File: src/rtl/tft_pkg.sv
// Shared types and helpers for the TFT pixel writer: FSM encoding, the default
// Memory Write command byte and RGB888 -> RGB565 packing.
package tft_pkg;

  typedef enum logic [2:0] {
    ST_IDLE,
    ST_CS_SETUP,
    ST_CMD,
    ST_PIX_WAIT,
    ST_BYTE_HI,
    ST_BYTE_LO,
    ST_DONE
  } tft_state_e;

  localparam logic [7:0] CMD_MEM_WRITE_DEFAULT = 8'h2C;

  // Truncating conversion: the low bits of each channel are simply dropped.
  function automatic logic [15:0] rgb565(input logic [7:0] r, input logic [7:0] g,
                                         input logic [7:0] b);
    logic [15:0] r16, g16, b16;
    r16 = {8'd0, r};
    g16 = {8'd0, g};
    b16 = {8'd0, b};
    return ((r16 >> 3) << 11) | ((g16 >> 2) << 5) | (b16 >> 3);
  endfunction

endpackage

File: src/rtl/tft_wr_strobe_gen.sv
// Generates one 8080 write strobe per byte: wr_n low for WR_LOW_CYCLES, then high
// for WR_HIGH_CYCLES; byte_done flags the last high cycle so the next byte can chain.
module tft_wr_strobe_gen #(
  parameter int WR_LOW_CYCLES  = 2,
  parameter int WR_HIGH_CYCLES = 2
) (
  input  logic clk,
  input  logic rst,
  input  logic byte_start,
  output logic wr_n,
  output logic byte_done
);

  logic       active;
  logic [7:0] phase_cnt;

  // Asserted during the final high cycle so a back-to-back byte_start falls
  // wr_n exactly when the high phase ends.
  assign byte_done = active && wr_n && (phase_cnt == 8'(WR_HIGH_CYCLES - 1));

  always_ff @(posedge clk or posedge rst) begin
    if (rst) begin
      wr_n      <= 1'b1;
      active    <= 1'b0;
      phase_cnt <= 8'd0;
    end else if (byte_start) begin
      wr_n      <= 1'b0;
      active    <= 1'b1;
      phase_cnt <= 8'd0;
    end else if (active) begin
      if (!wr_n) begin
        if (phase_cnt == 8'(WR_LOW_CYCLES - 1)) begin
          wr_n      <= 1'b1;
          phase_cnt <= 8'd0;
        end else begin
          phase_cnt <= phase_cnt + 8'd1;
        end
      end else if (phase_cnt == 8'(WR_HIGH_CYCLES - 1)) begin
        active    <= 1'b0;
        phase_cnt <= 8'd0;
      end else begin
        phase_cnt <= phase_cnt + 8'd1;
      end
    end
  end

endmodule

File: src/rtl/tft_pixel_writer.sv
// Pulls RGB888 pixels over rdy/stb, converts to RGB565 and writes one frame
// (Memory Write command + W*H pixels, high byte first) onto an 8-bit 8080 bus.
module tft_pixel_writer
  import tft_pkg::*;
#(
  parameter int         WR_LOW_CYCLES  = 2,
  parameter int         WR_HIGH_CYCLES = 2,
  parameter logic [7:0] CMD_MEM_WRITE  = CMD_MEM_WRITE_DEFAULT
) (
  input  logic        clk,
  input  logic        rst,
  input  logic        i_enable,
  input  logic        i_start,
  input  logic [11:0] i_image_width,
  input  logic [11:0] i_image_height,
  output logic        o_busy,
  output logic        o_frame_done,
  input  logic        i_pixel_rdy,
  input  logic [7:0]  i_red,
  input  logic [7:0]  i_green,
  input  logic [7:0]  i_blue,
  output logic        o_pixel_stb,
  output logic        o_tft_cs_n,
  output logic        o_tft_dc,
  output logic        o_tft_wr_n,
  output logic [7:0]  o_tft_data,
  output tft_state_e  o_dbg_state
);

  // Handshake: a pixel is taken when i_pixel_rdy is high in PIX_WAIT; o_pixel_stb
  // pulses the following cycle. Upstream drops rdy one cycle late, so rdy is
  // ignored while stb is high.

  tft_state_e  state;
  logic [23:0] frame_total;
  logic [23:0] pix_count;
  logic [23:0] req_total;
  logic [15:0] in_word;
  logic [7:0]  pix_lo;
  logic        accept;
  logic        byte_start;
  logic        byte_done;

  assign req_total   = i_image_width * i_image_height;
  assign in_word     = rgb565(i_red, i_green, i_blue);
  assign accept      = (state == ST_PIX_WAIT) && i_enable && i_pixel_rdy && !o_pixel_stb;
  assign byte_start  = ((state == ST_CS_SETUP) && i_enable) || accept ||
                       ((state == ST_BYTE_HI) && byte_done && i_enable);
  assign o_dbg_state = state;

  tft_wr_strobe_gen #(
    .WR_LOW_CYCLES (WR_LOW_CYCLES),
    .WR_HIGH_CYCLES(WR_HIGH_CYCLES)
  ) u_strobe (
    .clk       (clk),
    .rst       (rst),
    .byte_start(byte_start),
    .wr_n      (o_tft_wr_n),
    .byte_done (byte_done)
  );

  always_ff @(posedge clk or posedge rst) begin
    if (rst) begin
      state        <= ST_IDLE;
      o_tft_cs_n   <= 1'b1;
      o_tft_dc     <= 1'b1;
      o_tft_data   <= 8'd0;
      o_pixel_stb  <= 1'b0;
      o_busy       <= 1'b0;
      o_frame_done <= 1'b0;
      frame_total  <= 24'd0;
      pix_count    <= 24'd0;
      pix_lo       <= 8'd0;
    end else begin
      o_pixel_stb  <= 1'b0;
      o_frame_done <= 1'b0;
      case (state)
        ST_IDLE: begin
          if (i_enable && i_start) begin
            frame_total <= req_total;
            pix_count   <= 24'd0;
            o_busy      <= 1'b1;
            if (req_total == 24'd0) begin
              state <= ST_DONE;
            end else begin
              o_tft_cs_n <= 1'b0;
              state      <= ST_CS_SETUP;
            end
          end
        end
        ST_CS_SETUP: begin
          if (i_enable) begin
            o_tft_dc   <= 1'b0;
            o_tft_data <= CMD_MEM_WRITE;
            state      <= ST_CMD;
          end else begin
            state <= ST_DONE;
          end
        end
        ST_CMD: begin
          if (byte_done) begin
            o_tft_dc <= 1'b1;
            state    <= i_enable ? ST_PIX_WAIT : ST_DONE;
          end
        end
        ST_PIX_WAIT: begin
          if (!i_enable) begin
            state <= ST_DONE;
          end else if (accept) begin
            o_tft_data  <= in_word[15:8];
            pix_lo      <= in_word[7:0];
            o_pixel_stb <= 1'b1;
            state       <= ST_BYTE_HI;
          end
        end
        ST_BYTE_HI: begin
          if (byte_done) begin
            if (i_enable) begin
              o_tft_data <= pix_lo;
              state      <= ST_BYTE_LO;
            end else begin
              state <= ST_DONE;
            end
          end
        end
        ST_BYTE_LO: begin
          if (byte_done) begin
            pix_count <= pix_count + 24'd1;
            if (!i_enable || (pix_count + 24'd1 == frame_total)) state <= ST_DONE;
            else state <= ST_PIX_WAIT;
          end
        end
        ST_DONE: begin
          o_tft_cs_n   <= 1'b1;
          o_busy       <= 1'b0;
          o_frame_done <= 1'b1;
          state        <= ST_IDLE;
        end
        default: state <= ST_IDLE;
      endcase
    end
  end

endmodule

File: config.mk
export PLATFORM = asap7
export DESIGN_NAME = tft_pixel_writer
export DESIGN_NICKNAME = d
export VERILOG_FILES = /design/src/rtl/tft_pkg.sv /design/src/rtl/tft_wr_strobe_gen.sv /design/src/rtl/tft_pixel_writer.sv
export SDC_FILE = /design/constraint.sdc
export NUM_CORES = 1
export LEC_CHECK = 0
export BUFFER_PORTS_ARGS = -buffer_cell BUFx4_ASAP7_75t_R
export CAP_MARGIN = 20
export CORE_MARGIN = 2
export CORE_UTILIZATION = 55
export CORNER = BC
export CTS_BUF_LIST = BUFx16f_ASAP7_75t_R
export DETAILED_ROUTE_END_ITERATION = 7
export GPL_TIMING_DRIVEN = 0
export PLACE_DENSITY = 0.75
export SLEW_MARGIN = 20
export SYNTH_ARGS = -nofsm -noshare
export SYNTH_HDL_FRONTEND = slang
export SYNTH_SLANG_ARGS = --single-unit
File: constraint.sdc
# times in ps, capacitances in fF
create_clock -name clk -period 1700 [get_ports clk]
set_input_delay 170 -clock clk [delete_from_list [all_inputs] [get_ports clk]]
set_output_delay 170 -clock clk [all_outputs]
set_load 10 [all_outputs]
==> results of run 1 <==
-- worst min-delay path by stage --
stage	startpoint	slack [ps]	end	depth (start not counted)
after floorplan	o_tft_data[2]	38	o_tft_data[2]	1
after global placement	o_tft_data[2]	39	o_tft_data[2]	1
after detailed placement	o_tft_data[2]	39	o_tft_data[2]	1
after CTS	o_tft_data[2]	40	o_tft_data[2]	1
after global routing	o_tft_data[5]	40	o_tft_data[5]	1
final	o_tft_data[3]	40	o_tft_data[3]	1
-- metal layers --
layer,GRT usage,vias up
M7,0,-
M6,0,0
M5,0.0209,0
M4,0.0110,62
M3,0.168,471
M2,0.182,5555
M1,-,3703
-- where the power goes --
part / switching (mW) / internal, mW / total, mW
combinational: 0.329 / 0.324 / 0.653
sequential: 0.0190 / 0.0998 / 0.119
clock: 0.0311 / 0.0494 / 0.0806
-- cell families (layout without fill, tap and decap cells) --
kind of cell / count (synthesis) / count (layout) / synth area share
AOI/OAI and AO/OA: 200 / 200 / 0.158
xor gates and xnor gates: 115 / 115 / 0.130
adders and majority gates: 112 / 112 / 0.152
buffers and inverters: 253 / 331 / 0.0918
DFF: 82 / 82 / 0.218
other: 1 / 82 / 0.000307
and+or+nand+nor: 390 / 390 / 0.250
-- cell usage in the layout, fill, tap and decap left out, drive strengths merged, types with 5 or more instances in the layout --
cell type / count
AOI21: 34
XOR2: 42
AOI22: 5
OR4: 12
NOR2: 35
OR2: 25
TIEHI: 82
OR3: 30
AND2: 168
OAI21: 23
DFFASRHQN: 82
AND4: 12
AND3: 41
AO221: 11
INV: 199
BUF: 132
NAND2: 44
MAJ: 17
FA: 95
OA21: 46
AO21: 55
OR5: 11
AO32: 6
XNOR2: 73
-- area by class of cell --
class | instances | area, um^2
multi-input cells | 817 | 98.1
fillers | 1394 | 91.0
flip-flops and latches | 82 | 31.1
inverters | 192 | 8.43
repair buffers | 62 | 6.77
plain buffers | 61 | 4.65
tie cells | 82 | 3.59
well taps | 116 | 3.38
clock buffers | 9 | 2.89
clock inverters | 7 | 0.437
-- stage by stage --
stage          instance area (um^2)  total power [mW]  setup slack, ps
2_1_floorplan                   146             0.712              935
3_3_place_gp                    155             0.770              888
3_5_place_dp                    156             0.775              883
5_1_grt                         159             0.885              895
4_1_cts                         159             0.856              921
6_report                        159             0.853              923
-- flip-flops by register name, indices dropped and copies added, names as in the netlist --
signal and cells:
frame_total 24, pix_count 24, o_tft_data 8, pix_lo 8, u_strobe.phase_cnt 8, o_dbg_state 3
o_busy 1, o_frame_done 1, o_pixel_stb 1, o_tft_cs_n 1, o_tft_dc 1, u_strobe.active 1
u_strobe.wr_n 1
==> reports/qor.txt, run 1 <==
Status -> completed
Syn-to-layout area delta -> 12.0%
Minimum clock period -> 777 ps
Wire length per cell -> 1.83 um
Register-to-register setup slack -> 1333 ps
F_max -> 1290 MHz
Rows -> 58
Sequential fraction of the synthesis area -> 0.218
Kind of critical path -> input port to flop
Crit path launch type -> input port
Placed insts -> 1412
Routed length on M3 -> 1370 um
Crit end category -> flop
Avg Vias per Cell -> 6.86
Pwr Density -> 5350 nW/um^2
Worst slew pin tran -> 151 ps
Syn avg cell area -> 0.123 um^2
Post-synthesis cell count -> 1153
Post_cts resized -> 0
TritonCTS Buffers -> 9
Clk root buf -> BUFx16f
Leakage power -> 105 nW
CTS Sinks -> 82
First-pass GRT wire length -> 4390 um
Setup crit end -> o_tft_cs_n
CTS clk-pin slew, worst paths -> 9 ps
VDD IR max -> 2.20 mV
Synth top cells by count -> INVx1, AND2x2, FAx1, DFFASRHQNx1, XNOR2x2
Worst R2R Start -> pix_count[1]
Worst-path cell with the longest stage delay -> FAx1
Worst-Skew Late Latency -> 38 ps
Highest Signal Layer -> M5
# diodes -> 0
Slew Viols, Final -> 0
Chip width -> 20.1 um
Synthesized area -> 142 um^2
Worst path cell trace -> BUFx4 -> BUFx2 -> AND2x2 -> FAx1 -> XNOR2x2 -> XOR2x2 -> FAx1 -> INVx1 -> FAx1 -> OA22x2 -> AOI21x1 -> AOI21x1 -> FAx1 -> INVx1 -> AND4x1 -> AND5x1 -> AND4x1 -> AND5x1 -> AND5x1 -> AND5x1 -> AO221x1
Req. time, crit path -> 1722 ps
Reg2reg path depth -> 11
Number of global-route vias before repair -> 9256
M2 WL -> 971 um
RSZ-0062 raised after global routing -> false
Drt total wl -> 2610 um
Hold_buf cts -> 0
Final setup vio count -> 0
Setup Skew -> 3.76 ps
NumNets Final -> 1455
Largest net degree at the start of global routing -> 34
Starting Density -> 0.568
Hpwl dp -> 2220 um
Deepest clock path buffer count -> 2
Crit-path max cell delay -> 96 ps
Layout Cells excl Fill -> 1428
Share of layout cells above drive strength 1 -> 0.398
Top cell type by total area after synthesis -> DFFASRHQNx1
Main synth FF type -> DFFASRHQNx1
I/O pins -> 70
Synth top area share -> 0.218
Remaining Overflow, GRT -> 0
Tightest Hold Check Type -> flop to flop
Port Buffers -> 60
Most common cell in the netlist -> INVx1
Die Area -> 403 um^2
Setup_tns -> 0 ps
Worst path bufs/invs -> 4
Core Region -> 250 um^2
Worst R2R End -> o_dbg_state[2]
Synth async-reset ratio -> 1.00
CTS tree -> built
Synth top area cells -> DFFASRHQNx1, FAx1, AND2x2
Crit path launch -> i_image_height[5]
Routed Antenna Nets -> 0
Max Cap Viol -> 0
Die height -> 20.1 um
DR WL M4 -> 183 um
Vias -> 9791
#FFs+latches synth -> 82
Final Core Density -> 0.636
CP delay by family, top -> adder cells
Period Utilization, post-route -> 0.457
Total GRT Usage -> 0.0790
GP Congestion -> 0.560
H-tree levels -> 3
Setup Buffers After CTS -> 0
Drt first pass iters -> 4
Hold WS -> 39.6 ps
Crit. path cell count -> 21
Library cells used by synthesis -> 42
Critical Path Fanout Max -> 10
Final hold violations -> 0
Iter 0 DRT Violations -> 271
Yosys Warn Count -> 1
Relative max-transition margin -> 0.527
DRC viols -> 0
CP arrival -> 799 ps
Power figures use the tool's default switching activity.
==> run 2: changes to the inputs <==
- PLACE_DENSITY: 0.75 -> 0.78
- clock period: 1700 -> 660 ps (I/O delays scaled with it)
==> reports/qor.txt, run 2 (synthesis results as in run 1) <==
Status -> completed
Worst R2R Start -> pix_count[1]
Minimum clock period -> 642 ps
Vias -> 9824 (+0.34%)
Die height -> 20.1 um (unchanged)
Kind of critical path -> input port to flop
GP Congestion -> 0.556 (-0.64%)
Placed insts -> 1412 (unchanged)
CTS Sinks -> 82 (unchanged)
Slew Viols, Final -> 0 (unchanged)
Number of global-route vias before repair -> 9251 (-0.054%)
Total GRT Usage -> 0.0796 (+0.000583)
Core Region -> 250 um^2 (unchanged)
Reg2reg path depth -> 11 (unchanged)
Hold depth -> 1 (unchanged)
Footprint of the multi-input gates -> 98.1 um^2 (unchanged)
Setup_tns -> 0 ps (unchanged)
Hold Crit Start -> o_tft_data[5]
# diodes -> 0 (unchanged)
CTS tree -> built
Register-to-register setup slack -> 288 ps (-1045 ps)
DRC viols -> 0 (unchanged)
Share of layout cells above drive strength 1 -> 0.400 (+0.00229)
RSZ-0062 raised after global routing -> false
Worst-Skew Late Latency -> 38 ps (about the same)
Final WS setup -> 17.7 ps (-905 ps)
Critical Path Fanout Max -> 10 (unchanged)
Worst slew pin tran -> 103 ps (-48.7 ps)
Top Registers -> frame_total (24), pix_count (24)
Hold EP -> o_tft_data[5]
Crit path launch type -> input port
Avg Vias per Cell -> 6.86 (about the same)
Syn-to-layout area delta -> 12.5%
Port Buffers -> 60 (unchanged)
Dpl ws -> -55.4 ps (-939 ps)
I/O pins -> 70 (unchanged)
Worst R2R End -> o_dbg_state[2]
Crit end category -> flop
Register area -> 31.1 um^2 (unchanged)
Starting Density -> 0.568 (unchanged)
Clk root buf -> BUFx16f
Design Power -> 2.22 mW (+160%)
Routed Antenna Nets -> 0 (unchanged)
Post_cts resized -> 0 (unchanged)
Hpwl dp -> 2230 um (+0.44%)
CP arrival -> 663 ps (-136 ps)
Relative max-transition margin -> 0.679 (+0.152)
F_max -> 1560 MHz
VDD IR max -> 6.07 mV (+180%)
Number of fillers in the final layout -> 1370 (-1.7%)
Remaining Overflow, GRT -> 0 (unchanged)
H-tree levels -> 3 (unchanged)
Deepest clock path buffer count -> 2 (unchanged)
Drt first pass iters -> 4 (unchanged)
Req. time, crit path -> 681 ps (-1041 ps)
Rows -> 58 (unchanged)
NumNets Final -> 1460 (+0.34%)
Iter 0 DRT Violations -> 269 (-0.74%)
Die Area -> 403 um^2 (unchanged)
Setup Skew -> 4.06 ps (+0.296 ps)
Layout Cells excl Fill -> 1433 (+0.35%)
Period Utilization, post-route -> 0.973
Chip width -> 20.1 um (unchanged)
Commonest non-fill, non-tap cell in the layout -> INVx1
Final setup vio count -> 0 (unchanged)
Commonest non-fill, non-tap cells in the layout -> INVx1, AND2x2, FAx1
First-pass GRT wire length -> 4410 um (+0.66%)
Tightest Hold Check Type -> flop to flop
TritonCTS Buffers -> 9 (unchanged)
Leakage power -> 105 nW (+0.42%)
Wire length per cell -> 1.82 um (-0.43%)
Drt total wl -> 2610 um (about the same)
CTS clk-pin slew, worst paths -> 10 ps (+2 ps)
Final hold violations -> 0 (unchanged)
Max Cap Viol -> 0 (unchanged)
Largest net degree at the start of global routing -> 35 (+2.9%)
Pwr Density -> 13800 nW/um^2 (+160%)
run 2: cell types whose count changed in the layout (fill, tap and decap cells not counted), sizes merged:
cell / before / now
CKINVDC: 0 / 1
INV: 199 / 198
BUF: 132 / 137
run 2: per-layer routing:
| metal | part of all wire | vias to the layer above | global-route usage | wire length (um) |
|---|---|---|---|---|
| M1 | - | 3711 | - | - |
| M2 | 0.37 | 5584 | 0.181 | 956 |
| M3 | 0.53 | 482 | 0.173 | 1380 |
| M4 | 0.077 | 47 | 0.0121 | 200 |
| M5 | 0.028 | 0 | 0.0173 | 73 |
| M6 | 0 | 0 | 0 | 0 |
| M7 | 0 | - | 0 | 0 |
run 2: critical path: stages:
cell	delay (ps)
BUFx4	18
BUFx2	24
AND2x2	22
FAx1	42
XNOR2x2	33
XOR2x2	27
FAx1	31
INVx1	14
FAx1	68
BUFx3	21
AOI221x1	24
AOI21x1	19
FAx1	41
INVx1	12
AND4x1	21
AND5x1	30
AND4x1	25
AND5x1	31
AND5x1	31
AND5x1	38
AO221x1	24
run 2: per-stage QoR:
stage	cell area, um^2	util	hold WS, ps
3_3_place_gp	155	0.621	39.4
6_report	160	0.639	39.5
5_1_grt	160	0.639	40.5
3_5_place_dp	156	0.623	39.6
2_1_floorplan	146	-	38.1
4_1_cts	160	0.639	39.8
run 2: how the worst max path moves through the flow:
stage / from / endpoint / slack, ps / cells past startpoint
after global placement: i_image_height[5] / o_tft_cs_n / -48 / 21
after global routing: i_image_height[4] / o_tft_cs_n / 2 / 21
final: i_image_height[5] / o_tft_cs_n / 18 / 21
after detailed placement: i_image_height[5] / o_tft_cs_n / -55 / 21
after CTS: i_image_height[5] / o_tft_cs_n / 15 / 21
after floorplan: i_image_width[0] / o_tft_cs_n / 0.006 / 21
run 2: report_power, final:
part | total [mW] | internal, mW | switching [mW]
sequential | 0.305 | 0.257 | 0.0485
combinational | 1.70 | 0.846 | 0.851
clock | 0.214 | 0.129 | 0.0844
run 2: final cells by class:
type / instances / area share
sequential: 82 / 0.194
tap: 116 / 0.0211
inverter: 192 / 0.0527
buffer: 61 / 0.0291
tie: 82 / 0.0224
multi-input combinational: 817 / 0.613
clock buffer: 9 / 0.0180
timing repair buffer: 67 / 0.0450
clock inverter: 7 / 0.00465
run 2: what timing repair did:
action / in CTS / in global routing
endpoints found under the hold margin: 0 / 0
hold buffers: 0 / 0
setup endpoints to repair: 3 / 2
setup buffers: 4 / 1
gates cloned: 0 / 0
pin swaps: 1 / 2
==> run 3: changes to the inputs <==
- PLACE_DENSITY: 0.78 -> 0.75
- SETUP_SLACK_MARGIN: default -> 50.0
- clock period: 660 -> 649 ps (I/O delays scaled with it)
==> reports/qor.txt, run 3 (synthesis results as in run 1) <==
Status -> completed
Final WS setup -> 65.6 ps (+47.9 ps)
Leakage power -> 108 nW (+2.8%)
Pwr Density -> 14200 nW/um^2 (+2.5%)
Routed Antenna Nets -> 0 (unchanged)
Hold WS -> 39.8 ps (+0.276 ps)
Kind of critical path -> input port to flop
Drt total wl -> 2680 um (+2.7%)
Slew Viols, Final -> 0 (unchanged)
CP arrival -> 606 ps (-58 ps)
I/O pins -> 70 (unchanged)
Final setup vio count -> 0 (unchanged)
# diodes -> 0 (unchanged)
GP Congestion -> 0.555 (-0.18%)
Relative max-transition margin -> 0.670 (-0.00944)
Max Cap Viol -> 0 (unchanged)
Worst-Skew Late Latency -> 39 ps (about the same)
Iter 0 DRT Violations -> 240 (-11%)
Worst R2R End -> o_dbg_state[2]
Top Registers -> frame_total (24), pix_count (24)
Wire length per cell -> 1.85 um (+1.5%)
Total GRT Usage -> 0.0799 (+0.000267)
Final hold violations -> 0 (unchanged)
Hold Crit Start -> o_tft_data[5]
Crit end category -> flop
Hold depth -> 1 (unchanged)
Hpwl dp -> 2220 um (-0.23%)
Share of layout cells above drive strength 1 -> 0.409 (+0.00870)
Worst R2R Start -> pix_count[1]
RSZ-0062 raised after global routing -> false
Tightest Hold Check Type -> flop to flop
Req. time, crit path -> 671 ps (-10 ps)
Rows -> 58 (unchanged)
TritonCTS Buffers -> 9 (unchanged)
VDD IR max -> 5.54 mV (-8.7%)
Design Power -> 2.31 mW (+4.1%)
Reg2reg path depth -> 11 (unchanged)
Starting Density -> 0.568 (unchanged)
Deepest clock path buffer count -> 2 (unchanged)
Die height -> 20.1 um (unchanged)
Setup Skew -> 4.12 ps (+0.0627 ps)
Port Buffers -> 60 (unchanged)
Crit path launch type -> input port
Die Area -> 403 um^2 (unchanged)
Chip width -> 20.1 um (unchanged)
Hold EP -> o_tft_data[5]
F_max -> 1710 MHz
Register-to-register setup slack -> 280 ps (-7 ps)
Number of global-route vias before repair -> 9235 (-0.17%)
Minimum clock period -> 583 ps
CTS clk-pin slew, worst paths -> 10 ps (about the same)
Drt first pass iters -> 4 (unchanged)
Core Region -> 250 um^2 (unchanged)
Dpl ws -> -30.2 ps (+25.2 ps)
Commonest non-fill, non-tap cell in the layout -> INVx1
CTS tree -> built
Setup_tns -> 0 ps (unchanged)
Clk root buf -> BUFx16f
Worst slew pin tran -> 106 ps (+3.02 ps)
Vias -> 9956 (+1.3%)
CTS Sinks -> 82 (unchanged)
NumNets Final -> 1476 (+1.1%)
Commonest non-fill, non-tap cells in the layout -> INVx1, AND2x2, FAx1
H-tree levels -> 3 (unchanged)
Avg Vias per Cell -> 6.87 (+0.22%)
Largest net degree at the start of global routing -> 34 (-2.9%)
Critical Path Fanout Max -> 10 (unchanged)
Remaining Overflow, GRT -> 0 (unchanged)
DRC viols -> 0 (unchanged)
Period Utilization, post-route -> 0.899
Syn-to-layout area delta -> 14.2%
First-pass GRT wire length -> 4410 um (-0.18%)
## run 3: through the flow
stage                     instances  instance area [um^2]  utilization
after CTS                      1437                   161        0.645
final                          1449                   162        0.649
after global placement         1410                   156        0.625
after floorplan                1234                   147            -
after global routing           1449                   162        0.649
after detailed placement       1412                   157        0.628
## run 3: worst max path at each step
stage                     slack, ps         end               from
after floorplan                  38  o_tft_cs_n   i_image_width[0]
after global placement          -25  o_tft_cs_n   i_image_width[1]
after detailed placement        -30  o_tft_cs_n   i_image_width[1]
after CTS                        51  o_tft_cs_n  i_image_width[10]
after global routing             48  o_tft_cs_n   i_image_width[9]
final                            66  o_tft_cs_n   i_image_width[1]
## run 3: layer usage
| metal | up-vias | global-route usage | wire, um |
|---|---|---|---|
| M7 | - | 0 | 0 |
| M6 | 0 | 0 | 0 |
| M5 | 0 | 0.0171 | 74 |
| M4 | 63 | 0.0138 | 195 |
| M3 | 498 | 0.173 | 1430 |
| M2 | 5655 | 0.182 | 979 |
| M1 | 3740 | - | - |
## run 3: worst max-delay path, stage by stage
cell      delay (ps)
BUFx4             20
BUFx4f            19
AND2x4            16
FAx1              41
INVx1             11
AND2x2            18
FAx1              44
XOR2x2            33
FAx1              50
INVx1             17
FAx1              28
OA22x2            25
AO221x1           21
AOI221x1          20
OA21x2            24
AO21x1            19
XNOR2x2           23
AND5x1            31
AND5x1            28
AND5x2            28
AO221x1           20
## run 3: final cells by class
type / instances / area (um^2)
flip-flops and latches: 82 / 31.1
clock inverters: 7 / 0.569
inverters: 192 / 8.43
tie cells: 82 / 3.59
plain buffers: 61 / 5.35
well taps: 116 / 3.38
repair buffers: 83 / 8.60
clock buffers: 9 / 2.89
fillers: 1374 / 87.8
multi-input cells: 817 / 98.6
## run 3: power by group
group	leakage, nW	switching (mW)	internal [mW]
clock	3.34	0.0867	0.132
combinational	95.8	0.884	0.895
sequential	9.27	0.0492	0.261
total	108	1.02	1.29
## run 3: what timing repair did
action,CTS,global route
gates resized for setup,0,3
setup buffers,9,12
endpoints found under the setup margin,4,4
gates cloned,0,0
pin swaps,6,14
hold buffers,0,0
